==> config.mk <==
export PLATFORM = ihp-sg13g2
export DESIGN_NAME = udt_conn_ctrl
export DESIGN_NICKNAME = d
export VERILOG_FILES = /design/src/rtl/udt_conn_ctrl.sv
export SDC_FILE = /design/constraint.sdc
export NUM_CORES = 1
export LEC_CHECK = 0
export BUFFER_PORTS_ARGS = -buffer_cell sg13g2_buf_2
export CORE_AREA = 22 22 126 232
export CTS_BUF_LIST = sg13g2_buf_8
export DETAILED_ROUTE_END_ITERATION = 16
export DIE_AREA = 0 0 148 254
export PLACE_DENSITY = 0.76
export SYNTH_ARGS = -nofsm -noshare
export SYNTH_HDL_FRONTEND = slang
export SYNTH_SLANG_ARGS = --single-unit
export TNS_END_PERCENT = 5
==> constraint.sdc <==
create_clock -name ctrl_s_axi_aclk -period 3.43 [get_ports ctrl_s_axi_aclk]
set_clock_uncertainty 0.15 [all_clocks]
set_input_delay 0.686 -clock ctrl_s_axi_aclk [delete_from_list [all_inputs] [get_ports ctrl_s_axi_aclk]]
set_output_delay 0.686 -clock ctrl_s_axi_aclk [all_outputs]
set_load 0.01 [all_outputs]
==> src/rtl/udt_conn_ctrl.sv <==
// UDT connection lifecycle controller.
// Sequences handshake/shutdown packet requests with a retry timer, tracks the
// peer's answers and reports every udt_state change on a latest-wins channel.
module udt_conn_ctrl #(
    parameter int unsigned RETRY_CYCLES = 50_000,
    parameter int unsigned MAX_RETRY    = 8,
    parameter logic [31:0] INIT_STATE   = 32'h0000_0000,
    parameter logic [31:0] CONNECTING   = 32'h0000_0001,
    parameter logic [31:0] CONNECTED    = 32'h0000_0010,
    parameter logic [31:0] CLOSING      = 32'h0000_0100,
    parameter logic [31:0] CLOSED       = 32'h0000_1000
) (
    input  logic        ctrl_s_axi_aclk,
    input  logic        ctrl_s_axi_areset,
    input  logic        Req_Connect,
    input  logic        Req_Close,
    output logic        Res_Connect,
    output logic        Res_Close,
    output logic [1:0]  err_code,
    input  logic [31:0] INIT_SEQ,
    output logic        hs_tx_valid,
    input  logic        hs_tx_ready,
    output logic        hs_tx_type,
    output logic [31:0] hs_tx_seq,
    input  logic        hs_rx_valid,
    input  logic        hs_rx_type,
    output logic        hs_rx_ready,
    output logic [31:0] udt_state,
    output logic        state_valid,
    input  logic        state_ready
);

    localparam logic [1:0] ERR_OK  = 2'd0;
    localparam logic [1:0] ERR_TMO = 2'd1;
    localparam logic [1:0] ERR_ILL = 2'd2;

    typedef enum logic [2:0] {
        S_IDLE, S_CLOSED, S_SEND_HS, S_WAIT_HS, S_CONNECTED, S_SEND_SHUT, S_WAIT_SHUT
    } state_t;

    state_t      state, nxt;
    logic        conn_blk, close_blk;
    logic [7:0]  retry;
    logic [31:0] timer;

    logic        conn_req, close_req, rx_hs, rx_sh, timeout, retry_left;
    logic        go_conn, go_shut, tx_acc, fire_conn, fire_close, upd;
    logic [1:0]  err_nxt;
    logic [31:0] code_nxt;

    // A request that already got its answer stays masked until it drops.
    assign conn_req   = Req_Connect && !conn_blk;
    assign close_req  = Req_Close && !close_blk;
    assign rx_hs      = hs_rx_valid && !hs_rx_type;
    assign rx_sh      = hs_rx_valid && hs_rx_type;
    assign timeout    = (timer == 32'(RETRY_CYCLES - 1));
    assign retry_left = (retry < 8'(MAX_RETRY));

    // State register.
    always_ff @(posedge ctrl_s_axi_aclk or posedge ctrl_s_axi_areset) begin
        if (ctrl_s_axi_areset) state <= S_IDLE;
        else                   state <= nxt;
    end

    // Next state plus the per-cycle events that drive the datapath.
    always_comb begin
        nxt        = state;
        go_conn    = 1'b0;
        go_shut    = 1'b0;
        tx_acc     = 1'b0;
        fire_conn  = 1'b0;
        fire_close = 1'b0;
        upd        = 1'b0;
        err_nxt    = ERR_OK;
        code_nxt   = udt_state;
        case (state)
            S_IDLE, S_CLOSED: begin
                if (close_req) begin
                    fire_close = 1'b1;
                    err_nxt    = ERR_ILL;
                end else if (conn_req) begin
                    go_conn  = 1'b1;
                    nxt      = S_SEND_HS;
                    upd      = 1'b1;
                    code_nxt = CONNECTING;
                end
            end
            S_SEND_HS: begin
                if (hs_tx_ready) begin
                    tx_acc = 1'b1;
                    nxt    = S_WAIT_HS;
                end
            end
            S_WAIT_HS: begin
                if (rx_hs) begin
                    nxt       = S_CONNECTED;
                    upd       = 1'b1;
                    code_nxt  = CONNECTED;
                    fire_conn = 1'b1;
                end else if (timeout) begin
                    if (retry_left) begin
                        nxt = S_SEND_HS;
                    end else begin
                        nxt       = S_CLOSED;
                        upd       = 1'b1;
                        code_nxt  = CLOSED;
                        fire_conn = 1'b1;
                        err_nxt   = ERR_TMO;
                    end
                end
            end
            S_CONNECTED: begin
                if (close_req) begin
                    go_shut  = 1'b1;
                    nxt      = S_SEND_SHUT;
                    upd      = 1'b1;
                    code_nxt = CLOSING;
                end else if (conn_req) begin
                    fire_conn = 1'b1;
                    err_nxt   = ERR_ILL;
                end else if (rx_sh) begin
                    nxt      = S_CLOSED;
                    upd      = 1'b1;
                    code_nxt = CLOSED;
                end
            end
            S_SEND_SHUT: begin
                if (hs_tx_ready) begin
                    tx_acc = 1'b1;
                    nxt    = S_WAIT_SHUT;
                end
            end
            S_WAIT_SHUT: begin
                if (rx_sh) begin
                    nxt        = S_CLOSED;
                    upd        = 1'b1;
                    code_nxt   = CLOSED;
                    fire_close = 1'b1;
                end else if (timeout) begin
                    if (retry_left) begin
                        nxt = S_SEND_SHUT;
                    end else begin
                        nxt        = S_CLOSED;
                        upd        = 1'b1;
                        code_nxt   = CLOSED;
                        fire_close = 1'b1;
                        err_nxt    = ERR_TMO;
                    end
                end
            end
            default: nxt = S_IDLE;
        endcase
    end

    // Packet and rx handshake outputs decoded from the state alone.
    always_comb begin
        hs_tx_valid = (state == S_SEND_HS) || (state == S_SEND_SHUT);
        hs_tx_type  = (state == S_SEND_SHUT);
        hs_rx_ready = (state == S_WAIT_HS) || (state == S_CONNECTED) || (state == S_WAIT_SHUT);
    end

    // Counters, captured sequence, response pulses and state report.
    always_ff @(posedge ctrl_s_axi_aclk or posedge ctrl_s_axi_areset) begin
        if (ctrl_s_axi_areset) begin
            retry       <= '0;
            timer       <= '0;
            hs_tx_seq   <= '0;
            Res_Connect <= 1'b0;
            Res_Close   <= 1'b0;
            err_code    <= ERR_OK;
            udt_state   <= INIT_STATE;
            state_valid <= 1'b0;
        end else begin
            if (go_conn) hs_tx_seq <= INIT_SEQ;
            if (go_conn || go_shut) begin
                retry <= '0;
            end else if (tx_acc) begin
                retry <= retry + 8'd1;
            end
            if (tx_acc) begin
                timer <= '0;
            end else if (state == S_WAIT_HS || state == S_WAIT_SHUT) begin
                timer <= timer + 32'd1;
            end
            Res_Connect <= fire_conn;
            Res_Close   <= fire_close;
            if (fire_conn || fire_close) err_code <= err_nxt;
            if (upd) udt_state <= code_nxt;
            // A fresh change always wins over a same-cycle consume.
            if (upd)              state_valid <= 1'b1;
            else if (state_ready) state_valid <= 1'b0;
        end
    end

    // Request masking: set when a response is issued, cleared once the request drops.
    always_ff @(posedge ctrl_s_axi_aclk or posedge ctrl_s_axi_areset) begin
        if (ctrl_s_axi_areset) begin
            conn_blk  <= 1'b0;
            close_blk <= 1'b0;
        end else begin
            if (!Req_Connect)   conn_blk  <= 1'b0;
            else if (fire_conn) conn_blk  <= 1'b1;
            if (!Req_Close)      close_blk <= 1'b0;
            else if (fire_close) close_blk <= 1'b1;
        end
    end

endmodule

==> ihp-sg13g2_excerpts/config.mk <==
# Some lines of ihp-sg13g2/config.mk
# A value set with ?= is a default, which the design's own settings replace.
export DONT_USE_CELLS += \
sg13g2_lgcp_1 \
sg13g2_sighold \
sg13g2_slgcp_1 \
sg13g2_dfrbp_2
export MIN_ROUTING_LAYER    ?= Metal2
export MAX_ROUTING_LAYER    ?= Metal5
==> ihp-sg13g2_excerpts/tech.lef <==
# Some lines of ihp-sg13g2/lef/sg13g2_tech.lef
LAYER Metal1
  TYPE ROUTING ;
  DIRECTION HORIZONTAL ;
  PITCH 0.42 ;
  WIDTH 0.16 ;
END Metal1
LAYER Metal2
  TYPE ROUTING ;
  DIRECTION VERTICAL ;
  PITCH 0.48 ;
  WIDTH 0.20 ;
END Metal2
LAYER Metal3
  TYPE ROUTING ;
  DIRECTION HORIZONTAL ;
  PITCH 0.42 ;
  WIDTH 0.20 ;
END Metal3
LAYER Metal4
  TYPE ROUTING ;
  DIRECTION VERTICAL ;
  PITCH 0.48 ;
  WIDTH 0.20 ;
END Metal4
LAYER Metal5
  TYPE ROUTING ;
  DIRECTION HORIZONTAL ;
  PITCH 0.42 ;
  WIDTH 0.20 ;
END Metal5
# Some lines of ihp-sg13g2/lef/sg13g2_stdcell.lef
SITE CoreSite
  CLASS CORE ;
  SIZE 0.48 BY 3.78 ;
END CoreSite
==> ihp-sg13g2_excerpts/setRC.tcl <==
# Some lines of ihp-sg13g2/setRC.tcl
# kohm/um and pF/um, for estimates until the routed wires are extracted.
set_layer_rc -layer Metal2 -resistance 2.53519E-03 -capacitance 1.69121E-04
set_layer_rc -layer Metal3 -resistance 1.54329E-03 -capacitance 1.82832E-04
set_layer_rc -layer Metal4 -resistance 6.31424E-04 -capacitance 1.66454E-04
set_layer_rc -layer Metal5 -resistance 6.84051E-04 -capacitance 8.57431E-05
set_wire_rc -signal -resistance 2.07259E-03 -capacitance 1.73072E-04
set_wire_rc -clock -resistance 2.48603E-03 -capacitance 1.44812E-04
==> ihp-sg13g2_excerpts/cells.lib <==
/* An excerpt, not the whole library; the values are those that the flow read. Cells: for some kinds
   of gate, the type with the most total area after synthesis. Some cells of the worst setup path
   after layout are included. Some of that path's arcs have their delay table, with only the index
   points near the path's slews and loads. Of an arc's conditions, only those that set its delay on
   the path are kept. The other tables are samples, cut to their first index points. Everything else
   is left out. */
/* ihp-sg13g2/lib/sg13g2_stdcell_typ_1p20V_25C.lib */
library (sg13g2_stdcell_typ_1p20V_25C) {
  delay_model : table_lookup;
  capacitive_load_unit (1,pf);
  leakage_power_unit : "1pW";
  time_unit : "1ns";
  voltage_unit : "1V";
  nom_temperature : 25;
  nom_voltage : 1.2;
  operating_conditions (sg13g2_stdcell_typ_1p20V_25C) {
    process : 1;
    temperature : 25;
    voltage : 1.2;
  }
  power_lut_template (POWER_7x7ds1) {
    variable_1 : input_transition_time;
    variable_2 : total_output_net_capacitance;
  }
  lu_table_template (TIMING_DELAY_7x7ds1) {
    variable_1 : input_net_transition;
    variable_2 : total_output_net_capacitance;
  }
  power_lut_template (passive_POWER_7x1ds1) {
    variable_1 : input_transition_time;
  }
  cell (sg13g2_a221oi_1) {
    area : 14.5152;
    pin (Y) {
      direction : "output";
      function : "!((A1*A2)+(B1*B2)+C1)";
      max_capacitance : 0.3;
      timing () {
        related_pin : "A2";
        timing_sense : negative_unate;
        timing_type : combinational;
        when : "(A1 * B1 * !B2 * !C1)";
        cell_rise (TIMING_DELAY_7x7ds1) {
          index_1 ("0.0186, 0.0966");
          index_2 ("0.001, 0.0234");
          values ( \
            "0.118621, 0.318279", \
            "0.148888, 0.349803" \
          );
        }
      }
    }
    pin (A1) {
      direction : "input";
      capacitance : 0.00296655;
      rise_capacitance : 0.00294125;
      fall_capacitance : 0.00299185;
    }
    pin (A2) {
      direction : "input";
      capacitance : 0.00300247;
      rise_capacitance : 0.00305076;
      fall_capacitance : 0.00295419;
    }
    pin (B1) {
      direction : "input";
      capacitance : 0.00292453;
      rise_capacitance : 0.00291621;
      fall_capacitance : 0.00293285;
    }
    pin (B2) {
      direction : "input";
      capacitance : 0.00302059;
      rise_capacitance : 0.00308525;
      fall_capacitance : 0.00295594;
    }
    pin (C1) {
      direction : "input";
      capacitance : 0.0028559;
      rise_capacitance : 0.00293337;
      fall_capacitance : 0.00277843;
    }
  }
  cell (sg13g2_and2_1) {
    area : 9.072;
    pin (X) {
      direction : "output";
      function : "(A*B)";
      max_capacitance : 0.3;
      timing () {
        related_pin : "A";
        timing_sense : positive_unate;
        timing_type : combinational;
        cell_fall (TIMING_DELAY_7x7ds1) {
          index_1 ("0.0966, 0.174");
          index_2 ("0.0234, 0.039, 0.0648");
          values ( \
            "0.147249, 0.182314, 0.239771", \
            "0.169767, 0.205039, 0.262522" \
          );
        }
      }
    }
    pin (A) {
      direction : "input";
      capacitance : 0.00254256;
      rise_capacitance : 0.00254437;
      fall_capacitance : 0.00254074;
    }
    pin (B) {
      direction : "input";
      capacitance : 0.00253612;
      rise_capacitance : 0.0025895;
      fall_capacitance : 0.00248274;
    }
  }
  cell (sg13g2_buf_2) {
    area : 9.072;
    pin (X) {
      direction : "output";
      function : "A";
      max_capacitance : 0.6;
      timing () {
        related_pin : "A";
        timing_sense : positive_unate;
        timing_type : combinational;
        cell_rise (TIMING_DELAY_7x7ds1) {
          index_1 ("0.0186, 0.0966, 0.174");
          index_2 ("0.001, 0.0468, 0.078");
          values ( \
            "0.0560683, 0.126202, 0.169967", \
            "0.0935084, 0.164723, 0.20844", \
            "0.117733, 0.190429, 0.234213" \
          );
        }
      }
    }
    pin (A) {
      direction : "input";
      capacitance : 0.00261926;
      rise_capacitance : 0.002663;
      fall_capacitance : 0.00257552;
    }
  }
  cell (sg13g2_dfrbpq_1) {
    area : 48.9888;
    cell_leakage_power : 510.516;
    pin (Q) {
      direction : "output";
      function : "IQ";
      max_capacitance : 0.3;
    }
    pin (CLK) {
      direction : "input";
      capacitance : 0.00276968;
      rise_capacitance : 0.00296935;
      fall_capacitance : 0.00253673;
      internal_power () {
        rise_power (passive_POWER_7x1ds1) {
          index_1 ("0.0186, 0.0966, 0.174");
          values ( \
            "0.0110468, 0.0106605, 0.0106869" \
          );
        }
      }
    }
    pin (D) {
      direction : "input";
      capacitance : 0.00141962;
      rise_capacitance : 0.00140953;
      fall_capacitance : 0.00142972;
    }
    pin (RESET_B) {
      direction : "input";
      capacitance : 0.00508666;
      rise_capacitance : 0.00509659;
      fall_capacitance : 0.00507838;
    }
    ff (IQ,IQN) {
      clear : "RESET_B'";
      clocked_on : "CLK";
      next_state : "D";
    }
  }
  cell (sg13g2_mux2_1) {
    area : 18.144;
    cell_leakage_power : 246.339;
    pin (X) {
      direction : "output";
      function : "(!S*A0)+(S*A1)";
      max_capacitance : 0.3;
      internal_power () {
        related_pin : "S";
        rise_power (POWER_7x7ds1) {
          index_1 ("0.0186, 0.0966, 0.174");
          index_2 ("0.001, 0.0234");
          values ( \
            "0.00907677, 0.00945737", \
            "0.00898543, 0.00934673", \
            "0.00895423, 0.00924473" \
          );
        }
      }
    }
    pin (A0) {
      direction : "input";
      capacitance : 0.00278055;
      rise_capacitance : 0.00282301;
      fall_capacitance : 0.00273808;
    }
    pin (A1) {
      direction : "input";
      capacitance : 0.00288461;
      rise_capacitance : 0.0029269;
      fall_capacitance : 0.00284232;
    }
    pin (S) {
      direction : "input";
      capacitance : 0.00505031;
      rise_capacitance : 0.00509659;
      fall_capacitance : 0.00500403;
    }
  }
  cell (sg13g2_nand2b_1) {
    area : 9.072;
    pin (Y) {
      direction : "output";
      function : "!(!A_N*B)";
      max_capacitance : 0.3;
      timing () {
        related_pin : "B";
        timing_sense : negative_unate;
        timing_type : combinational;
        cell_fall (TIMING_DELAY_7x7ds1) {
          index_1 ("0.0186, 0.0966");
          index_2 ("0.001, 0.0234");
          values ( \
            "0.0378554, 0.132506", \
            "0.0611691, 0.167966" \
          );
        }
      }
    }
    pin (A_N) {
      direction : "input";
      capacitance : 0.00224218;
      rise_capacitance : 0.0022721;
      fall_capacitance : 0.00221226;
    }
    pin (B) {
      direction : "input";
      capacitance : 0.00302537;
      rise_capacitance : 0.00314371;
      fall_capacitance : 0.00290704;
    }
  }
  cell (sg13g2_nor2_1) {
    area : 7.2576;
    cell_leakage_power : 82.9235;
    pin (Y) {
      direction : "output";
      function : "!(A+B)";
      max_capacitance : 0.3;
    }
    pin (A) {
      direction : "input";
      capacitance : 0.00304068;
      rise_capacitance : 0.00301218;
      fall_capacitance : 0.00306918;
    }
    pin (B) {
      direction : "input";
      capacitance : 0.00291906;
      rise_capacitance : 0.00299277;
      fall_capacitance : 0.00284534;
    }
  }
  cell (sg13g2_o21ai_1) {
    area : 9.072;
    pin (Y) {
      direction : "output";
      function : "!((A1+A2)*B1)";
      max_capacitance : 0.3;
      timing () {
        related_pin : "B1";
        timing_sense : negative_unate;
        timing_type : combinational;
        when : "(!A1 * A2)";
        cell_fall (TIMING_DELAY_7x7ds1) {
          index_1 ("0.0966, 0.174, 0.3294, 0.6408");
          index_2 ("0.001, 0.0234");
          values ( \
            "0.0513187, 0.164905", \
            "0.0623565, 0.198658", \
            "0.0764785, 0.250706", \
            "0.0946925, 0.325776" \
          );
        }
      }
    }
    pin (A1) {
      direction : "input";
      capacitance : 0.00337155;
      rise_capacitance : 0.00346418;
      fall_capacitance : 0.00327892;
    }
    pin (A2) {
      direction : "input";
      capacitance : 0.0033406;
      rise_capacitance : 0.00352754;
      fall_capacitance : 0.00315366;
    }
    pin (B1) {
      direction : "input";
      capacitance : 0.00320963;
      rise_capacitance : 0.00329962;
      fall_capacitance : 0.00311964;
    }
  }
}
## Use of the excerpt's cells after synthesis

Instances and area:

| cell | number | area of all instances (µm²) |
|---|---|---|
| dfrbpq_1 | 114 | 5584.7 |
| mux2_1 | 34 | 616.9 |
| nor2_1 | 53 | 384.7 |
| and2_1 | 40 | 362.9 |
| buf_2 | 14 | 127.0 |
| o21ai_1 | 13 | 117.9 |
| nand2b_1 | 8 | 72.6 |
| a221oi_1 | 4 | 58.1 |
| types not in the excerpt (25) | 178 | 1923.1 |
| total | 458 | 9247.8 |

## Worst setup path after layout, arc by arc

Extracted parasitics: loads include the wires, and delays are computed at the effective capacitance, not at the whole load.

| launch | value |
|---|---|
| path type | input to register |
| arrival at the input port | 0.6860 ns |

Arcs:

| cell | pins | edges | input wire delay (ns) | input slew (ns) | load (pF) | arc delay (ns) |
|---|---|---|---|---|---|---|
| buf_2 | A -> X | rise -> rise | 0.0001 | 0.0002 | 0.0074 | 0.0570 |
| nand2b_1 | B -> Y | rise -> fall | 0.0001 | 0.0258 | 0.0172 | 0.1092 |
| and2_1 | A -> X | fall -> fall | 0.0001 | 0.1092 | 0.0287 | 0.1625 |
| a221oi_1 | A2 -> Y | fall -> rise | 0.0004 | 0.0955 | 0.0130 | 0.2559 |
| o21ai_1 | B1 -> Y | rise -> fall | 0.0002 | 0.2220 | 0.0072 | 0.1076 |
| a21oi_2 | B1 -> Y | fall -> rise | 0.0001 | 0.0836 | 0.0267 | 0.1428 |
| buf_1 | A -> X | rise -> rise | 0.0006 | 0.1372 | 0.0274 | 0.1716 |
| buf_1 | A -> X | rise -> rise | 0.0004 | 0.1181 | 0.0261 | 0.1626 |
| buf_1 | A -> X | rise -> rise | 0.0001 | 0.1126 | 0.0319 | 0.1773 |
| and2_1 | B -> X | rise -> rise | 0.0003 | 0.1360 | 0.0030 | 0.1188 |

| end of the path | value |
|---|---|
| data arrival time | 2.1536 ns |
| required time | 3.4565 ns |
| slack | 1.3029 ns |

==> impl_metrics.py <==
metrics = {
    "status": {
        "status": "finished, violations left",
        "violations": "fanout limit",
    },
    "die": {
        "ios": 112,
        "rows": 55,
        "num_tap_cells": 0,
        "dieHeight_microns": 254,
        "start_util_pct": 42.9,
        "fp.dieArea_sq_um": 37600,
        "core_region_area_sq_um": 21600,
        "die_w_microns": 148,
    },
    "final_layout": {
        "layout_commonest_cell": "dfrbpq_1",
        "syn2layout_area_growth_pct": 23.6,
        "nets": 665,
        "design_area_sq_um": 11400,
        "layout-drive-gt1-share_pct": 25.9,
        "diodes": 0,
        "fillCellCount": 1172,
        "most-common-layout-cells": "114 x dfrbpq_1, 111 x buf_2, 53 x nor2_1",
    },
    "power": {
        "ir_drop_mv": 5.87,
        "p_per_area_nw_per_um2": 408,
        "power_uw": 4670,
        "p_leak_uw": 0.713,
    },
    "min_path": {
        "hp-class": "flip-flop to flip-flop",
    },
    "yosys": {
        "synth_area_sq_um": 9250,
        "synth_cell_types": 33,
        "synthCells": 458,
        "synth-seq-cells": 114,
        "synth_fp_nets": 498,
        "ys_seq_area_share_pct": 60.4,
        "ys_warn_count": 1,
        "synthFlopType": "dfrbpq_1",
        "syn_avg_cell_area_sq_um": 20.2,
    },
    "place": {
        "dpl.hpwl_microns": 13200,
        "placed_cell_area_sq_um": 10200,
        "globalplace.congestion": 0.568,
        "portBuffers": 111,
    },
    "sta": {
        "worst_pin_slew_ns": 0.465,
        "fin_setup_tns_ns": 0,
        "drv_fanout": 1,
        "slew_headroom_pct": 81.5,
        "rsz0062_at_grt": "no",
        "finalHoldViolCount": 0,
        "fmax_mhz": 470,
        "finalSetupViolCount": 0,
        "period_minus_slack_ns": 2.13,
        "maxSlewViolCount": 0,
        "period_share_pct": 62.0,
    },
    "worst_setup_path": {
        "required_ns": 3.46,
        "setup.worst_path.start": "Req_Close",
        "critPathKind": "input port to flip-flop",
        "rr_worst_depth": 7,
        "worstSetupEndpoint": "udt_state[9]",
        "path_max_fanout": 8,
        "r2r-end": "timer[24]",
        "cp-end-kind": "flip-flop",
        "cp-start-kind": "input port",
        "cp.arrival_ns": 2.15,
        "timing.rr.start": "state[1]",
        "r2r_slack_ns": 1.46,
    },
    "routing": {
        "via_count": 3738,
        "wire_per_inst_microns": 27.1,
        "via_per_inst": 5.87,
        "first_iter_violations": 172,
        "dr.pass1.iters": 6,
        "post-route-drc-count": 0,
        "ant_nets": 0,
        "wl_microns": 17300,
    },
    "global_routing": {
        "grt_max_degree": 17,
        "first_global_vias": 3946,
        "grt_antenna_before_repair": 0,
        "grt_overflow": 0,
        "grt_pass1_wl_microns": 26800,
        "track_usage_pct": 6.39,
    },
    "clock_network": {
        "insertion_delay_ns": 0.30,
        "cts_buffers": 49,
        "htreeDepth": 5,
        "cts_sinks": 114,
        "cts_root_buffer": "buf_8",
        "ctsResizeCount": 0,
        "cts_tree": "done",
        "postCtsSetupBuffers": 0,
        "cts_hold_buffers": 0,
        "cts_buffer_depth": 3,
        "cts.reportedPaths.clkPinSlew_ns": 0.02,
    },
    "job": {
        "drv_cap": 0,
    },
}
where the power goes:
group          total (uW)  switching (uW)  internal [uW]
Combinational         825             425            400
Sequential           2330             123           2200
Clock                1520             461           1050
cell families after synthesis:
group / count (synthesis) / synth area share, %
multiplexers: 34 / 6.67
buffers and inverters: 45 / 4.26
flip-flops: 114 / 60.4
AO/OA/AOI/OAI: 37 / 4.18
AND/OR/NAND/NOR: 190 / 18.5
XOR/XNOR: 38 / 5.96
final cells by class:
| cell class | instances | area (sq um) | share of cell area [%] |
|---|---|---|---|
| clock buffer | 49 | 1160 | 10.1 |
| sequential | 114 | 5580 | 48.9 |
| timing repair buffer | 145 | 1250 | 11.0 |
| multi-input combinational | 299 | 3270 | 28.6 |
| inverter | 16 | 87.1 | 0.762 |
| clock inverter | 14 | 76.2 | 0.667 |
state kept, by name, summed over array words and instances, names as in the netlist:
name / flops
state: 3
udt_state: 32
state_valid: 1
conn_blk: 1
close_blk: 1
err_code: 2
retry: 8
Res_Close: 1
Res_Connect: 1
timer: 32
hs_tx_seq: 32
through the flow:
step	hold slack (ns)	util, %	setup slack (ns)	instances
finish	0.117	53.0	1.30	637
CTS	0.121	53.0	1.32	637
global route	0.126	53.0	1.18	637
detailed placement	0.114	47.3	1.02	574
global placement	0.115	47.3	1.10	574
floorplan	0.131	-	0.431	458
synth_stat cells, types with 3 or more instances:
| master | instances | area share [%] |
|---|---|---|
| nand3_1 | 12 | 1.2 |
| nand4_1 | 14 | 1.6 |
| xor2_1 | 22 | 3.5 |
| a21o_1 | 4 | 0.55 |
| nor2_1 | 53 | 4.2 |
| or2_1 | 4 | 0.39 |
| nor4_1 | 8 | 0.94 |
| inv_1 | 16 | 0.94 |
| and2_1 | 40 | 3.9 |
| buf_4 | 3 | 0.47 |
| a21oi_1 | 10 | 0.98 |
| o21ai_1 | 13 | 1.3 |
| and4_1 | 3 | 0.47 |
| xnor2_1 | 16 | 2.5 |
| nor2b_1 | 4 | 0.39 |
| buf_1 | 9 | 0.71 |
| a221oi_1 | 4 | 0.63 |
| buf_8 | 3 | 0.77 |
| nand3b_1 | 6 | 0.82 |
| buf_2 | 14 | 1.4 |
| nor3_1 | 6 | 0.59 |
| a22oi_1 | 5 | 0.59 |
| nand2b_1 | 8 | 0.78 |
| nand2_1 | 22 | 1.7 |
| dfrbpq_1 | 114 | 60 |
| mux2_1 | 34 | 6.7 |
critical path, stage by stage:
cell	delay, ns
buf_2	0.06
nand2b_1	0.11
and2_1	0.16
a221oi_1	0.26
o21ai_1	0.11
a21oi_2	0.14
buf_1	0.17
buf_1	0.16
buf_1	0.18
and2_1	0.12
per-layer routing:
metal   vias to the layer above  global-route usage, %  wire (microns)  share of wire [%]
Metal1                     1978                      -               -                  -
Metal2                     1693                   15.1            8580                 50
Metal3                       65                   10.9            8420                 49
Metal5                        -                      0              23               0.13
Metal4                        2                      0             262                1.5
worst min path at each step:
stage	from	endpoint	slack [ns]	cells past startpoint
finish	udt_state[26]	udt_state[26]	0.12	1
global route	udt_state[13]	udt_state[13]	0.13	1
CTS	udt_state[20]	udt_state[20]	0.12	1
detailed placement	udt_state[20]	udt_state[20]	0.11	1
global placement	udt_state[5]	udt_state[5]	0.11	1
floorplan	timer[16]	timer[16]	0.13	2
No activity file was read; power rests on OpenSTA's default activity.
